This run uses the IHP SG13G2 PDK with a modified .lib file. The gates' delay, capacitance and power values were changed, so the results differ from those of the original IHP SG13G2. The other PDK files (.lef, .gds, wire RC) are unchanged.

[src/rtl/axil_core_bridge.sv]
// axil_core_bridge: AXI4-Lite slave to in-order core bridge; define AXIL_BRIDGE_TIMEOUT_EN for the response watchdog.
module axil_core_bridge_fifo #(
  parameter int W = 1,
  parameter int D = 4
) (
  input  logic         clk,
  input  logic         rst_n,
  input  logic         push_i,
  input  logic [W-1:0] din_i,
  input  logic         pop_i,
  output logic [W-1:0] dout_o,
  output logic         empty_o
);
  localparam int A = $clog2(D);
  logic [W-1:0] mem_q [D];
  logic [A-1:0] rd_q, wr_q;
  logic [A:0] cnt_q;
  always_ff @(posedge clk or posedge rst_n) begin
    if (rst_n) begin
      rd_q <= '0;
      wr_q <= '0;
      cnt_q <= '0;
    end else begin
      if (push_i) wr_q <= wr_q + 1'b1;
      if (pop_i) rd_q <= rd_q + 1'b1;
      cnt_q <= cnt_q + (A+1)'(push_i) - (A+1)'(pop_i);
    end
  end
  always_ff @(posedge clk) begin
    if (push_i) mem_q[wr_q] <= din_i;
  end
  assign dout_o = mem_q[rd_q];
  assign empty_o = cnt_q == '0;
endmodule

module axil_core_bridge #(
  parameter int ADDR_WIDTH = 32,
  parameter int DATA_WIDTH = 32,
  parameter int MAX_OUTSTANDING = 4,
  parameter int TIMEOUT_CYCLES = 256
) (
  input  logic                              clk,
  input  logic                              rst_n,
  input  logic [ADDR_WIDTH-1:0]             s_awaddr,
  input  logic                              s_awvalid,
  output logic                              s_awready,
  input  logic [DATA_WIDTH-1:0]             s_wdata,
  input  logic [DATA_WIDTH/8-1:0]           s_wstrb,
  input  logic                              s_wvalid,
  output logic                              s_wready,
  output logic [1:0]                        s_bresp,
  output logic                              s_bvalid,
  input  logic                              s_bready,
  input  logic [ADDR_WIDTH-1:0]             s_araddr,
  input  logic                              s_arvalid,
  output logic                              s_arready,
  output logic [DATA_WIDTH-1:0]             s_rdata,
  output logic [1:0]                        s_rresp,
  output logic                              s_rvalid,
  input  logic                              s_rready,
  output logic                              core_req_valid,
  input  logic                              core_req_ready,
  output logic                              core_req_we,
  output logic [ADDR_WIDTH-1:0]             core_req_addr,
  output logic [DATA_WIDTH-1:0]             core_req_wdata,
  output logic [DATA_WIDTH/8-1:0]           core_req_wstrb,
  input  logic                              core_resp_valid,
  input  logic                              core_resp_is_write,
  input  logic [DATA_WIDTH-1:0]             core_resp_rdata,
  input  logic [1:0]                        core_resp_resp,
  output logic [$clog2(MAX_OUTSTANDING):0]  outstanding,
  output logic                              err_mismatch
);
  localparam int CW = $clog2(MAX_OUTSTANDING) + 1;
  localparam int SW = DATA_WIDTH / 8;
  if (MAX_OUTSTANDING < 2 || (MAX_OUTSTANDING & (MAX_OUTSTANDING - 1)) != 0 || TIMEOUT_CYCLES < 2) begin : g_bad_params
    $error("axil_core_bridge: MAX_OUTSTANDING must be a power of two >= 2 and TIMEOUT_CYCLES >= 2");
  end
  logic aw_full_q, w_full_q, ar_full_q, last_wr_q, hold_q, hold_wr_q, err_q, err_d;
  logic [ADDR_WIDTH-1:0] aw_addr_q, ar_addr_q;
  logic [DATA_WIDTH-1:0] w_data_q;
  logic [SW-1:0] w_strb_q;
  logic [CW-1:0] credit_q, credit_d;
  logic wr_cand, rd_cand, grant_wr, issue, pop_r, pop_b;
  logic ord_head, ord_empty, ord_pop, resp_take, discard, tmo_fire, r_empty, b_empty;
  logic [DATA_WIDTH+1:0] r_din, r_head;
  logic [1:0] b_din, b_head;
  assign s_awready = !aw_full_q && !rst_n;
  assign s_wready = !w_full_q && !rst_n;
  assign s_arready = !ar_full_q && !rst_n;
  // A grant shown to the core stays put until accepted, even if a new tie appears.
  always_comb begin
    wr_cand = aw_full_q && w_full_q;
    rd_cand = ar_full_q;
    grant_wr = hold_q ? hold_wr_q : (wr_cand && rd_cand) ? !last_wr_q : wr_cand;
    core_req_valid = (wr_cand || rd_cand) && credit_q != CW'(MAX_OUTSTANDING);
    issue = core_req_valid && core_req_ready;
    pop_r = s_rvalid && s_rready;
    pop_b = s_bvalid && s_bready;
    resp_take = core_resp_valid && !discard && !ord_empty;
    ord_pop = resp_take || tmo_fire;
    r_din = tmo_fire ? {{DATA_WIDTH{1'b0}}, 2'b10} : {core_resp_rdata, core_resp_resp};
    b_din = tmo_fire ? 2'b10 : core_resp_resp;
    credit_d = credit_q + CW'(issue) - CW'(pop_r) - CW'(pop_b);
    err_d = core_resp_valid && !discard && (ord_empty || core_resp_is_write != ord_head);
  end
  always_ff @(posedge clk or posedge rst_n) begin
    if (rst_n) begin
      aw_full_q <= 1'b0;
      w_full_q <= 1'b0;
      ar_full_q <= 1'b0;
      aw_addr_q <= '0;
      ar_addr_q <= '0;
      w_data_q <= '0;
      w_strb_q <= '0;
      last_wr_q <= 1'b1;
      hold_q <= 1'b0;
      hold_wr_q <= 1'b0;
      credit_q <= '0;
      err_q <= 1'b0;
    end else begin
      aw_full_q <= (s_awvalid && s_awready) || (aw_full_q && !(issue && grant_wr));
      w_full_q <= (s_wvalid && s_wready) || (w_full_q && !(issue && grant_wr));
      ar_full_q <= (s_arvalid && s_arready) || (ar_full_q && !(issue && !grant_wr));
      if (s_awvalid && s_awready) aw_addr_q <= s_awaddr;
      if (s_arvalid && s_arready) ar_addr_q <= s_araddr;
      if (s_wvalid && s_wready) begin
        w_data_q <= s_wdata;
        w_strb_q <= s_wstrb;
      end
      if (issue) last_wr_q <= grant_wr;
      hold_q <= core_req_valid && !core_req_ready;
      hold_wr_q <= grant_wr;
      credit_q <= credit_d;
      err_q <= err_d;
    end
  end
`ifdef AXIL_BRIDGE_TIMEOUT_EN
  localparam int TW = $clog2(TIMEOUT_CYCLES + 1);
  logic [TW-1:0] tmo_q;
  logic [CW-1:0] drop_q;
  // Responses owed for heads the watchdog already answered are swallowed.
  assign discard = core_resp_valid && drop_q != '0;
  assign tmo_fire = !ord_empty && !(core_resp_valid && !discard) && tmo_q == TW'(TIMEOUT_CYCLES - 1);
  always_ff @(posedge clk or posedge rst_n) begin
    if (rst_n) begin
      tmo_q <= '0;
      drop_q <= '0;
    end else begin
      tmo_q <= (ord_pop || ord_empty) ? '0 : tmo_q + 1'b1;
      drop_q <= drop_q + CW'(tmo_fire) - CW'(discard);
    end
  end
`else
  assign discard = 1'b0;
  assign tmo_fire = 1'b0;
`endif
  axil_core_bridge_fifo #(.W(1), .D(MAX_OUTSTANDING)) u_ord (
    .clk(clk), .rst_n(rst_n), .push_i(issue), .din_i(grant_wr),
    .pop_i(ord_pop), .dout_o(ord_head), .empty_o(ord_empty)
  );
  axil_core_bridge_fifo #(.W(DATA_WIDTH + 2), .D(MAX_OUTSTANDING)) u_rfifo (
    .clk(clk), .rst_n(rst_n), .push_i(ord_pop && !ord_head), .din_i(r_din),
    .pop_i(pop_r), .dout_o(r_head), .empty_o(r_empty)
  );
  axil_core_bridge_fifo #(.W(2), .D(MAX_OUTSTANDING)) u_bfifo (
    .clk(clk), .rst_n(rst_n), .push_i(ord_pop && ord_head), .din_i(b_din),
    .pop_i(pop_b), .dout_o(b_head), .empty_o(b_empty)
  );
  assign s_rvalid = !r_empty;
  assign {s_rdata, s_rresp} = s_rvalid ? r_head : '0;
  assign s_bvalid = !b_empty;
  assign s_bresp = s_bvalid ? b_head : 2'b00;
  assign core_req_we = grant_wr;
  assign core_req_addr = grant_wr ? aw_addr_q : ar_addr_q;
  assign core_req_wdata = w_data_q;
  assign core_req_wstrb = w_strb_q;
  assign outstanding = credit_q;
  assign err_mismatch = err_q;
endmodule

[config.mk]
export PLATFORM = ihp-sg13g2
export DESIGN_NAME = axil_core_bridge
export DESIGN_NICKNAME = d
export VERILOG_FILES = /design/src/rtl/axil_core_bridge.sv
export SDC_FILE = /design/constraint.sdc
export NUM_CORES = 1
export LEC_CHECK = 0
export BUFFER_PORTS_ARGS = -buffer_cell sg13g2_buf_4
export CAP_MARGIN = 20
export CORE_ASPECT_RATIO = 0.7
export CORE_MARGIN = 22
export CORE_UTILIZATION = 35
export CTS_CLUSTER_SIZE = 4
export DETAILED_ROUTE_END_ITERATION = 16
export LIB_FILES = /design/modified/sg13g2_stdcell_typ_1p20V_25C.lib
export PLACE_DENSITY_LB_ADDON = 0.3
export SETUP_SLACK_MARGIN = 0.3
export SYNTH_ARGS = -nofsm -noshare
export SYNTH_HDL_FRONTEND = slang
export SYNTH_SLANG_ARGS = --single-unit
[constraint.sdc]
create_clock -name clk -period 5.9 [get_ports clk]
set_input_delay 0.295 -clock clk [delete_from_list [all_inputs] [get_ports clk]]
set_output_delay 0.295 -clock clk [all_outputs]
set_load 0.1 [all_outputs]
[ihp-sg13g2_excerpts/config.mk]
# From ihp-sg13g2/config.mk (excerpt)
# The design's config.mk overrides what is set with ?=.
export DONT_USE_CELLS += \
sg13g2_lgcp_1 \
sg13g2_sighold \
sg13g2_slgcp_1 \
sg13g2_dfrbp_2
export IO_PLACER_V ?= Metal2
export IO_PLACER_H ?= Metal3
export MIN_ROUTING_LAYER    ?= Metal2
export MAX_ROUTING_LAYER    ?= Metal5
[ihp-sg13g2_excerpts/tech.lef]
# From ihp-sg13g2/lef/sg13g2_tech.lef (excerpt)
LAYER Metal1
  TYPE ROUTING ;
  DIRECTION HORIZONTAL ;
  PITCH 0.42 ;
  WIDTH 0.16 ;
END Metal1
LAYER Metal2
  TYPE ROUTING ;
  DIRECTION VERTICAL ;
  PITCH 0.48 ;
  WIDTH 0.20 ;
END Metal2
LAYER Metal3
  TYPE ROUTING ;
  DIRECTION HORIZONTAL ;
  PITCH 0.42 ;
  WIDTH 0.20 ;
END Metal3
LAYER Metal4
  TYPE ROUTING ;
  DIRECTION VERTICAL ;
  PITCH 0.48 ;
  WIDTH 0.20 ;
END Metal4
LAYER Metal5
  TYPE ROUTING ;
  DIRECTION HORIZONTAL ;
  PITCH 0.42 ;
  WIDTH 0.20 ;
END Metal5
# From ihp-sg13g2/lef/sg13g2_stdcell.lef (excerpt)
SITE CoreSite
  CLASS CORE ;
  SIZE 0.48 BY 3.78 ;
END CoreSite
[ihp-sg13g2_excerpts/setRC.tcl]
# From ihp-sg13g2/setRC.tcl (excerpt)
# Resistance in kohm and capacitance in pF, per um of wire. Final timing uses extracted values instead.
set_layer_rc -layer Metal2 -resistance 2.53519E-03 -capacitance 1.69121E-04
set_layer_rc -layer Metal3 -resistance 1.54329E-03 -capacitance 1.82832E-04
set_layer_rc -layer Metal4 -resistance 6.31424E-04 -capacitance 1.66454E-04
set_layer_rc -layer Metal5 -resistance 6.84051E-04 -capacitance 8.57431E-05
set_wire_rc -signal -resistance 2.07259E-03 -capacitance 1.73072E-04
set_wire_rc -clock -resistance 2.48603E-03 -capacitance 1.44812E-04
[ihp-sg13g2_excerpts/modified/cells.lib]
/* Modified .lib (not the original IHP SG13G2 values) */
/* Excerpt of the modified library that the flow read. It holds, for a selection of cell families,
   the type with the most instances after synthesis. It also covers part of the worst setup path
   after synthesis. Delay tables are given for some arcs of that path, cut to the rows and columns
   near its slews and loads. Of an arc's conditions, only those that set its delay on the path are
   kept. Further tables are examples, with their first few index points only. Other cells,
   attributes and tables are omitted. */
/* /design/modified/sg13g2_stdcell_typ_1p20V_25C.lib (modified) */
library (sg13g2_stdcell_typ_1p20V_25C) {
  delay_model : table_lookup;
  capacitive_load_unit (1,pf);
  leakage_power_unit : "1pW";
  time_unit : "1ns";
  voltage_unit : "1V";
  input_threshold_pct_fall : 50;
  input_threshold_pct_rise : 50;
  nom_voltage : 1.2;
  output_threshold_pct_fall : 50;
  output_threshold_pct_rise : 50;
  slew_lower_threshold_pct_fall : 20;
  slew_lower_threshold_pct_rise : 20;
  slew_upper_threshold_pct_fall : 80;
  slew_upper_threshold_pct_rise : 80;
  power_lut_template (POWER_7x7ds1) {
    variable_1 : input_transition_time;
    variable_2 : total_output_net_capacitance;
  }
  lu_table_template (TIMING_DELAY_7x7ds1) {
    variable_1 : input_net_transition;
    variable_2 : total_output_net_capacitance;
  }
  power_lut_template (passive_POWER_7x1ds1) {
    variable_1 : input_transition_time;
  }
  cell (sg13g2_a21oi_1) {
    area : 9.072;
    cell_leakage_power : 164.847;
    pin (Y) {
      direction : "output";
      function : "!((A1*A2)+B1)";
      max_capacitance : 0.3;
    }
    pin (A1) {
      direction : "input";
      capacitance : 0.00379754;
    }
    pin (A2) {
      direction : "input";
      capacitance : 0.00384236;
    }
    pin (B1) {
      direction : "input";
      capacitance : 0.00362665;
    }
  }
  cell (sg13g2_a22oi_1) {
    area : 10.8486;
    pin (Y) {
      direction : "output";
      function : "!((A1*A2)+(B1*B2))";
      max_capacitance : 0.3;
      timing () {
        related_pin : "B2";
        timing_sense : negative_unate;
        timing_type : combinational;
        when : "(A1 * !A2)";
        cell_rise (TIMING_DELAY_7x7ds1) {
          index_1 ("0.0186, 0.0966, 0.174");
          index_2 ("0.001, 0.0234");
          values ( \
            "0.0518094, 0.19217", \
            "0.0813214, 0.229652", \
            "0.100064, 0.265391" \
          );
        }
      }
    }
    pin (A1) {
      direction : "input";
      capacitance : 0.00391055;
    }
    pin (A2) {
      direction : "input";
      capacitance : 0.00390057;
    }
    pin (B1) {
      direction : "input";
      capacitance : 0.00382772;
    }
    pin (B2) {
      direction : "input";
      capacitance : 0.00379939;
    }
  }
  cell (sg13g2_and2_1) {
    area : 9.072;
    cell_leakage_power : 233.937;
    pin (X) {
      direction : "output";
      function : "(A*B)";
      max_capacitance : 0.3;
      timing () {
        related_pin : "A";
        timing_sense : positive_unate;
        timing_type : combinational;
        cell_rise (TIMING_DELAY_7x7ds1) {
          index_1 ("0.0186, 0.0966, 0.174");
          index_2 ("0.001, 0.0234, 0.039");
          values ( \
            "0.0696124, 0.141836, 0.187724", \
            "0.103412, 0.176657, 0.222466", \
            "0.125592, 0.199705, 0.24575" \
          );
        }
      }
      internal_power () {
        related_pin : "B";
        rise_power (POWER_7x7ds1) {
          index_1 ("0.0186, 0.0966, 0.174");
          index_2 ("0.001, 0.0234");
          values ( \
            "0.00739004, 0.00777066", \
            "0.00715689, 0.00749761", \
            "0.00711442, 0.00739844" \
          );
        }
      }
    }
    pin (A) {
      direction : "input";
      capacitance : 0.00246628;
    }
    pin (B) {
      direction : "input";
      capacitance : 0.00246004;
    }
  }
  cell (sg13g2_buf_1) {
    area : 7.2576;
    cell_leakage_power : 198.571;
    pin (X) {
      direction : "output";
      function : "A";
      max_capacitance : 0.3;
    }
    pin (A) {
      direction : "input";
      capacitance : 0.00239919;
    }
  }
  cell (sg13g2_buf_8) {
    area : 23.5872;
    pin (X) {
      direction : "output";
      function : "A";
      max_capacitance : 2.4;
      timing () {
        related_pin : "A";
        timing_sense : positive_unate;
        timing_type : combinational;
        cell_rise (TIMING_DELAY_7x7ds1) {
          index_1 ("0.3294, 0.6408");
          index_2 ("0.001, 0.1872, 0.312");
          values ( \
            "0.213843, 0.325659, 0.385806", \
            "0.282009, 0.407107, 0.466277" \
          );
        }
      }
    }
    pin (A) {
      direction : "input";
      capacitance : 0.00907973;
    }
  }
  cell (sg13g2_dfrbpq_1) {
    area : 48.9888;
    cell_leakage_power : 934.244;
    pin (Q) {
      direction : "output";
      function : "IQ";
      max_capacitance : 0.3;
      timing () {
        related_pin : "CLK";
        timing_sense : non_unate;
        timing_type : rising_edge;
        cell_rise (TIMING_DELAY_7x7ds1) {
          index_1 ("0.0186, 0.0966");
          index_2 ("0.108, 0.18, 0.3");
          values ( \
            "0.451721, 0.648906, 0.977397", \
            "0.489324, 0.686635, 1.01577" \
          );
        }
      }
    }
    pin (CLK) {
      direction : "input";
      capacitance : 0.00332362;
      internal_power () {
        rise_power (passive_POWER_7x1ds1) {
          index_1 ("0.0186, 0.0966, 0.174");
          values ( \
            "0.0113782, 0.0109803, 0.0110075" \
          );
        }
      }
    }
    pin (D) {
      direction : "input";
      capacitance : 0.00170354;
    }
    pin (RESET_B) {
      direction : "input";
      capacitance : 0.00610399;
    }
    ff (IQ,IQN) {
      clear : "RESET_B'";
      clocked_on : "CLK";
      next_state : "D";
    }
  }
  cell (sg13g2_inv_1) {
    area : 5.4432;
    cell_leakage_power : 108.996;
    pin (Y) {
      direction : "output";
      function : "!(A)";
      max_capacitance : 0.3;
      timing () {
        related_pin : "A";
        timing_sense : negative_unate;
        timing_type : combinational;
        cell_fall (TIMING_DELAY_7x7ds1) {
          index_1 ("0.0186, 0.0966");
          index_2 ("0.001, 0.0234");
          values ( \
            "0.027042, 0.0981216", \
            "0.0539705, 0.160276" \
          );
        }
      }
    }
    pin (A) {
      direction : "input";
      capacitance : 0.00358431;
    }
  }
  cell (sg13g2_mux2_1) {
    area : 18.144;
    cell_leakage_power : 226.632;
    pin (X) {
      direction : "output";
      function : "(!S*A0)+(S*A1)";
      max_capacitance : 0.3;
      timing () {
        related_pin : "S";
        timing_sense : negative_unate;
        timing_type : combinational;
        when : "(A0 * !A1)";
        cell_fall (TIMING_DELAY_7x7ds1) {
          index_1 ("0.0966, 0.174");
          index_2 ("0.001, 0.0234");
          values ( \
            "0.189191, 0.261797", \
            "0.212593, 0.285068" \
          );
        }
      }
      internal_power () {
        related_pin : "S";
        rise_power (POWER_7x7ds1) {
          index_1 ("0.0186, 0.0966, 0.174");
          index_2 ("0.001, 0.0234, 0.039");
          values ( \
            "0.0100752, 0.0104977, 0.0105282", \
            "0.00997383, 0.0103749, 0.0104397", \
            "0.0099392, 0.0102617, 0.01033" \
          );
        }
      }
    }
    pin (A0) {
      direction : "input";
      capacitance : 0.00280836;
    }
    pin (A1) {
      direction : "input";
      capacitance : 0.00291346;
    }
    pin (S) {
      direction : "input";
      capacitance : 0.00510081;
    }
  }
  cell (sg13g2_nand2_1) {
    area : 7.2576;
    cell_leakage_power : 74.746;
    pin (Y) {
      direction : "output";
      function : "!(A*B)";
      max_capacitance : 0.3;
      timing () {
        related_pin : "B";
        timing_sense : negative_unate;
        timing_type : combinational;
        cell_fall (TIMING_DELAY_7x7ds1) {
          index_1 ("0.6408, 1.263");
          index_2 ("0.0234, 0.039");
          values ( \
            "0.307657, 0.395783", \
            "0.418438, 0.534324" \
          );
        }
      }
    }
    pin (A) {
      direction : "input";
      capacitance : 0.0024819;
    }
    pin (B) {
      direction : "input";
      capacitance : 0.00256118;
    }
  }
  cell (sg13g2_nor2_1) {
    area : 7.2576;
    cell_leakage_power : 80.4358;
    pin (Y) {
      direction : "output";
      function : "!(A+B)";
      max_capacitance : 0.3;
    }
    pin (A) {
      direction : "input";
      capacitance : 0.00273661;
    }
    pin (B) {
      direction : "input";
      capacitance : 0.00262715;
    }
  }
  cell (sg13g2_nor3_1) {
    area : 9.072;
    pin (Y) {
      direction : "output";
      function : "!(A+B+C)";
      max_capacitance : 0.3;
      timing () {
        related_pin : "C";
        timing_sense : negative_unate;
        timing_type : combinational;
        cell_rise (TIMING_DELAY_7x7ds1) {
          index_1 ("0.174, 0.3294, 0.6408");
          index_2 ("0.001, 0.0234");
          values ( \
            "0.120497, 0.394559", \
            "0.149287, 0.469326", \
            "0.190853, 0.591554" \
          );
        }
      }
    }
    pin (A) {
      direction : "input";
      capacitance : 0.00270988;
    }
    pin (B) {
      direction : "input";
      capacitance : 0.00272003;
    }
    pin (C) {
      direction : "input";
      capacitance : 0.00260888;
    }
  }
  cell (sg13g2_o21ai_1) {
    area : 9.072;
    cell_leakage_power : 106.378;
    pin (Y) {
      direction : "output";
      function : "!((A1+A2)*B1)";
      max_capacitance : 0.3;
      timing () {
        related_pin : "A1";
        timing_sense : negative_unate;
        timing_type : combinational;
        cell_rise (TIMING_DELAY_7x7ds1) {
          index_1 ("0.0186, 0.0966, 0.174");
          index_2 ("0.001, 0.0234");
          values ( \
            "0.082215, 0.275061", \
            "0.117278, 0.314919", \
            "0.140077, 0.349031" \
          );
        }
      }
    }
    pin (A1) {
      direction : "input";
      capacitance : 0.00418072;
    }
    pin (A2) {
      direction : "input";
      capacitance : 0.00414234;
    }
    pin (B1) {
      direction : "input";
      capacitance : 0.00397994;
    }
  }
  cell (sg13g2_or3_1) {
    area : 12.7008;
    cell_leakage_power : 184.104;
    pin (X) {
      direction : "output";
      function : "(A+B+C)";
      max_capacitance : 0.3;
      timing () {
        related_pin : "A";
        timing_sense : positive_unate;
        timing_type : combinational;
        cell_rise (TIMING_DELAY_7x7ds1) {
          index_1 ("0.0186, 0.0966");
          index_2 ("0.001, 0.0234");
          values ( \
            "0.0535818, 0.109724", \
            "0.0875169, 0.143986" \
          );
        }
      }
    }
    pin (A) {
      direction : "input";
      capacitance : 0.00259423;
    }
    pin (B) {
      direction : "input";
      capacitance : 0.00252763;
    }
    pin (C) {
      direction : "input";
      capacitance : 0.00240308;
    }
  }
  cell (sg13g2_tiehi) {
    area : 7.2576;
    cell_leakage_power : 95.2284;
    pin (L_HI) {
      direction : "output";
      function : "1";
    }
  }
  cell (sg13g2_xnor2_1) {
    area : 14.5152;
    cell_leakage_power : 338.895;
    pin (Y) {
      direction : "output";
      function : "!(A^B)";
      max_capacitance : 0.3;
      timing () {
        related_pin : "A";
        timing_sense : non_unate;
        timing_type : combinational;
        cell_rise (TIMING_DELAY_7x7ds1) {
          index_1 ("0.0186, 0.0966");
          index_2 ("0.001, 0.0234, 0.039");
          values ( \
            "0.0549401, 0.188279, 0.27911", \
            "0.0827572, 0.220769, 0.311968" \
          );
        }
      }
    }
    pin (A) {
      direction : "input";
      capacitance : 0.00697102;
    }
    pin (B) {
      direction : "input";
      capacitance : 0.0063095;
    }
  }
}
Results with the modified .lib:
The excerpt's cells in the synthesized netlist
Cells by type
  mux2_1: number 282, area of all instances 5116.6 um^2
  dfrbpq_1: number 279, area of all instances 13667.9 um^2
  and2_1: number 39, area of all instances 353.8 um^2
  buf_1: number 27, area of all instances 196.0 um^2
  xnor2_1: number 19, area of all instances 275.8 um^2
  nand2_1: number 14, area of all instances 101.6 um^2
  nor2_1: number 12, area of all instances 87.1 um^2
  inv_1: number 10, area of all instances 54.4 um^2
  o21ai_1: number 8, area of all instances 72.6 um^2
  nor3_1: number 7, area of all instances 63.5 um^2
  a21oi_1: number 6, area of all instances 54.4 um^2
  buf_8: number 3, area of all instances 70.8 um^2
  or3_1: number 3, area of all instances 38.1 um^2
  a22oi_1: number 1, area of all instances 10.8 um^2
  tiehi: number 1, area of all instances 7.3 um^2
  other types (16): number 105, area of all instances 2396.8 um^2
  total: number 816, area of all instances 22567.5 um^2

Slew, load and delay along the worst setup path after synthesis
OpenSTA, ideal clock, no wires.
Launch
  kind: register to register
  clock arrival at the launching flip-flop: 0.0000 ns
Arcs
  dfrbpq_1: arc CLK to Q, transitions rise to rise, slew at the input 0.0000 ns, fanout 2, output load 0.1092 pF, arc delay 0.4461 ns, output arrival 0.4461 ns
  buf_8: arc A to X, transitions rise to rise, slew at the input 0.4427 ns, fanout 7, output load 0.0244 pF, arc delay 0.2533 ns, output arrival 0.6994 ns
  inv_1: arc A to Y, transitions rise to fall, slew at the input 0.0614 ns, fanout 2, output load 0.0074 pF, arc delay 0.0678 ns, output arrival 0.7672 ns
  a22oi_1: arc B2 to Y, transitions fall to rise, slew at the input 0.0502 ns, fanout 1, output load 0.0024 pF, arc delay 0.0729 ns, output arrival 0.8402 ns
  buf_1: arc A to X, transitions rise to rise, slew at the input 0.0817 ns, fanout 5, output load 0.1127 pF, arc delay 0.5443 ns, output arrival 1.3845 ns
  nand2_1: arc B to Y, transitions rise to fall, slew at the input 0.6451 ns, fanout 6, output load 0.0236 pF, arc delay 0.3094 ns, output arrival 1.6939 ns
  nor3_1: arc C to Y, transitions fall to rise, slew at the input 0.2180 ns, fanout 1, output load 0.0052 pF, arc delay 0.1818 ns, output arrival 1.8758 ns
  mux2_1: arc S to X, transitions rise to fall, slew at the input 0.1651 ns, fanout 1, output load 0.0017 pF, arc delay 0.2122 ns, output arrival 2.0880 ns
At the end point
  arrival: 2.0880 ns
  data required time: 5.7690 ns
  slack: 3.6810 ns

Results with the modified .lib:
==> metrics <==
layout cell share with drive strength beyond 1=26.6%; TritonCTS clock tree=built; Final Cycle Share=50.6%; WL final=46000 um; Via density=5.79; TNS Setup=0 ns; Metal4 usage=0%; type of the most critical hold path=input port to flip-flop; diode count=0; io pins=259; port bufs=258; # DRC=0; fin cells=1345; Unique masters post-synth=31; outcome=finished with violations; failing checks=max-fanout violations; Peak Freq=335 MHz; crit end category=output pin; Fill cells=3434; clk slew on worst S/H paths=0.03 ns; die height=256 um; busiest layer in global routing=Metal2; # Taps=0; Metal2 Track Usage GR=16.8%; final critical-path required period=2.99 ns; Placed Cells=1237; final net count=1480; Starting Density=35.1%; top_reg_cell synth=dfrbpq_1; Synth area leader=dfrbpq_1; worst slew pin tran=0.623 ns; Startpoint Class=flip-flop; largest cells by area after synthesis=dfrbpq_1 (61%), mux2_1 (23%), mux4_1 (6.2%), and2_1 (1.6%), xnor2_1 (1.2%); Routability Congestion=0.532; DR WL/cell=34.2 um; row cnt=56; Metal3 GRT Util=10.9%; initial antenna violation count=0; max-fanout violation count=1; final hold vios=0; CTS HTree Levels=4; pin count of the biggest net entering global routing=17; Layout area overhead=40.5%; Avg Cell Area, Syn=27.7 um2; post-route design area=0.0317 mm2; die footprint=0.0891 mm2; first-pass detailed-route iteration total=4; Root Driver=buf_16; HPWL Detailed=35700 um; Worst EP required=5.61 ns; total setup buffers inserted after CTS=0; TritonCTS Sinks=279; #FFs+latches synth=279; RSZ-0062 raised after global routing=no; Die Width=348 um; sequential-to-total area share from yosys stat=60.6%; Resized Gates After CTS=0; commonest non-fill, non-tap cell in the layout=mux2_1; critical path fanouts, max=8; first-pass GRT wire length=69300 um; MaxCap Viol Count=0; number of global-route vias before repair=9032; Clock Path Buffers=3; Synth Warn #=1; Cells after Synth=816; Total Routing Usage GR=6.76%; max-slew violations=0; clk_skew=0.00848 ns; Synth top area share=60.6%; critical path type=flip-flop to output pin; Final ANT Viol Nets=0; CP Data Arrival Time=2.69 ns; final hold slack=0.0556 ns; Cell Area, Synth=0.0226 mm2; Worst-Skew Late Latency=0.47 ns; most frequent cells in the layout=mux2_1 (282), dfrbpq_1 (279), buf_4 (258); global route overflow=0; slew margin rel.=75.1%; core area=0.0642 mm2; Area after DPL=0.0271 mm2; CTS buffer count=87; Setup violations, final=0; via count=7785; initial drt markers=245
## routing by layer
metal	part of all wire, %	wire length, um	vias up
Metal1	-	-	4110
Metal5	0	0	-
Metal4	0.89	411	0
Metal3	44	20200	40
Metal2	55	25400	3635
## cells in the mapped netlist, types with 3 or more instances
cell type,n
inv_1,10
dfrbpq_1,279
nand3_1,9
buf_4,9
mux2_1,282
buf_1,27
a221oi_1,5
buf_8,3
or3_1,3
xnor2_1,19
a21oi_1,6
nand3b_1,5
nor2_1,12
nand2_1,14
nor3_1,7
nor2b_1,5
nand2b_1,3
o21ai_1,8
xor2_1,3
and2_1,39
mux4_1,37
buf_16,6
buf_2,13
## stage by stage
step	util, %	setup slack (ns)
after floorplan	-	1.78
after global placement	42.2	3.32
final	49.4	2.91
after CTS	49.4	2.83
after global routing	49.4	2.62
after detailed placement	42.2	3.18
## logic make-up after synthesis
kind of cell	Yosys count	share of synthesized area (%)
and+or+nand+nor	105	4.29
AOI/OAI and AO/OA	22	1.05
other	1	0.0322
muxes	319	28.9
buffers and inverters	68	3.73
DFF	279	60.6
xor gates and xnor gates	22	1.42
## area by class of cell
class,instances,area (um2),area share (%)
Clock inverter,1,5.44,0.0172
Timing Repair Buffer,342,4450,14.0
Multi-Input combinational cell,468,8050,25.4
Tie cell,148,1070,3.39
Inverter,10,54.4,0.172
Sequential cell,279,13700,43.1
Clock buffer,97,4400,13.9
## path summary, 6_finish.rpt
| path | depth (start not counted) | endpoint | slack (ns) | startpoint |
|---|---|---|---|---|
| worst max-delay path | 8 | core_req_addr[4] | 2.91 | w_full_q |
| worst min register to register | 1 | u_ord.rd_q[1] | 0.30 | u_ord.rd_q[1] |
| min in group asynchronous | 2 | aw_addr_q[17] | 0.22 | rst_n |
| max in group asynchronous | 7 | core_req_wdata[1] | 3.98 | rst_n |
| worst min-delay path | 3 | u_bfifo.rd_q[1] | 0.06 | s_bready |
| worst max register to register | 6 | u_rfifo.mem_q[0][20] | 3.24 | u_ord.rd_q[0] |
## registers in the layout (all words and copies together) (netlist names), 2 cells and up
register        flops
u_rfifo.mem_q     136
u_ord.rd_q          2
core_req_wstrb      4
u_bfifo.wr_q        2
outstanding         3
u_rfifo.wr_q        2
u_bfifo.rd_q        2
u_rfifo.cnt_q       3
u_ord.mem_q         4
u_ord.cnt_q         3
ar_addr_q          32
u_bfifo.mem_q       8
u_ord.wr_q          2
u_rfifo.rd_q        2
core_req_wdata     32
u_bfifo.cnt_q       3
aw_addr_q          32
## worst max-delay path, cell delays in order (launching register included)
cell	delay, ns
dfrbpq_1	0.20
nand2_1	0.10
nor3_1	0.15
a21o_1	0.24
buf_1	0.32
buf_1	0.37
buf_1	0.38
mux2_1	0.26
buf_4	0.21
## what timing repair did
item                                    CTS  global route
hold buffers                             10             0
endpoints found under the hold margin    10             0
endpoints found under the setup margin    0             0
Power is left out: the tool's default activity adds up to more than one toggle a clock period on the data nets, which glitch-free logic cannot reach.
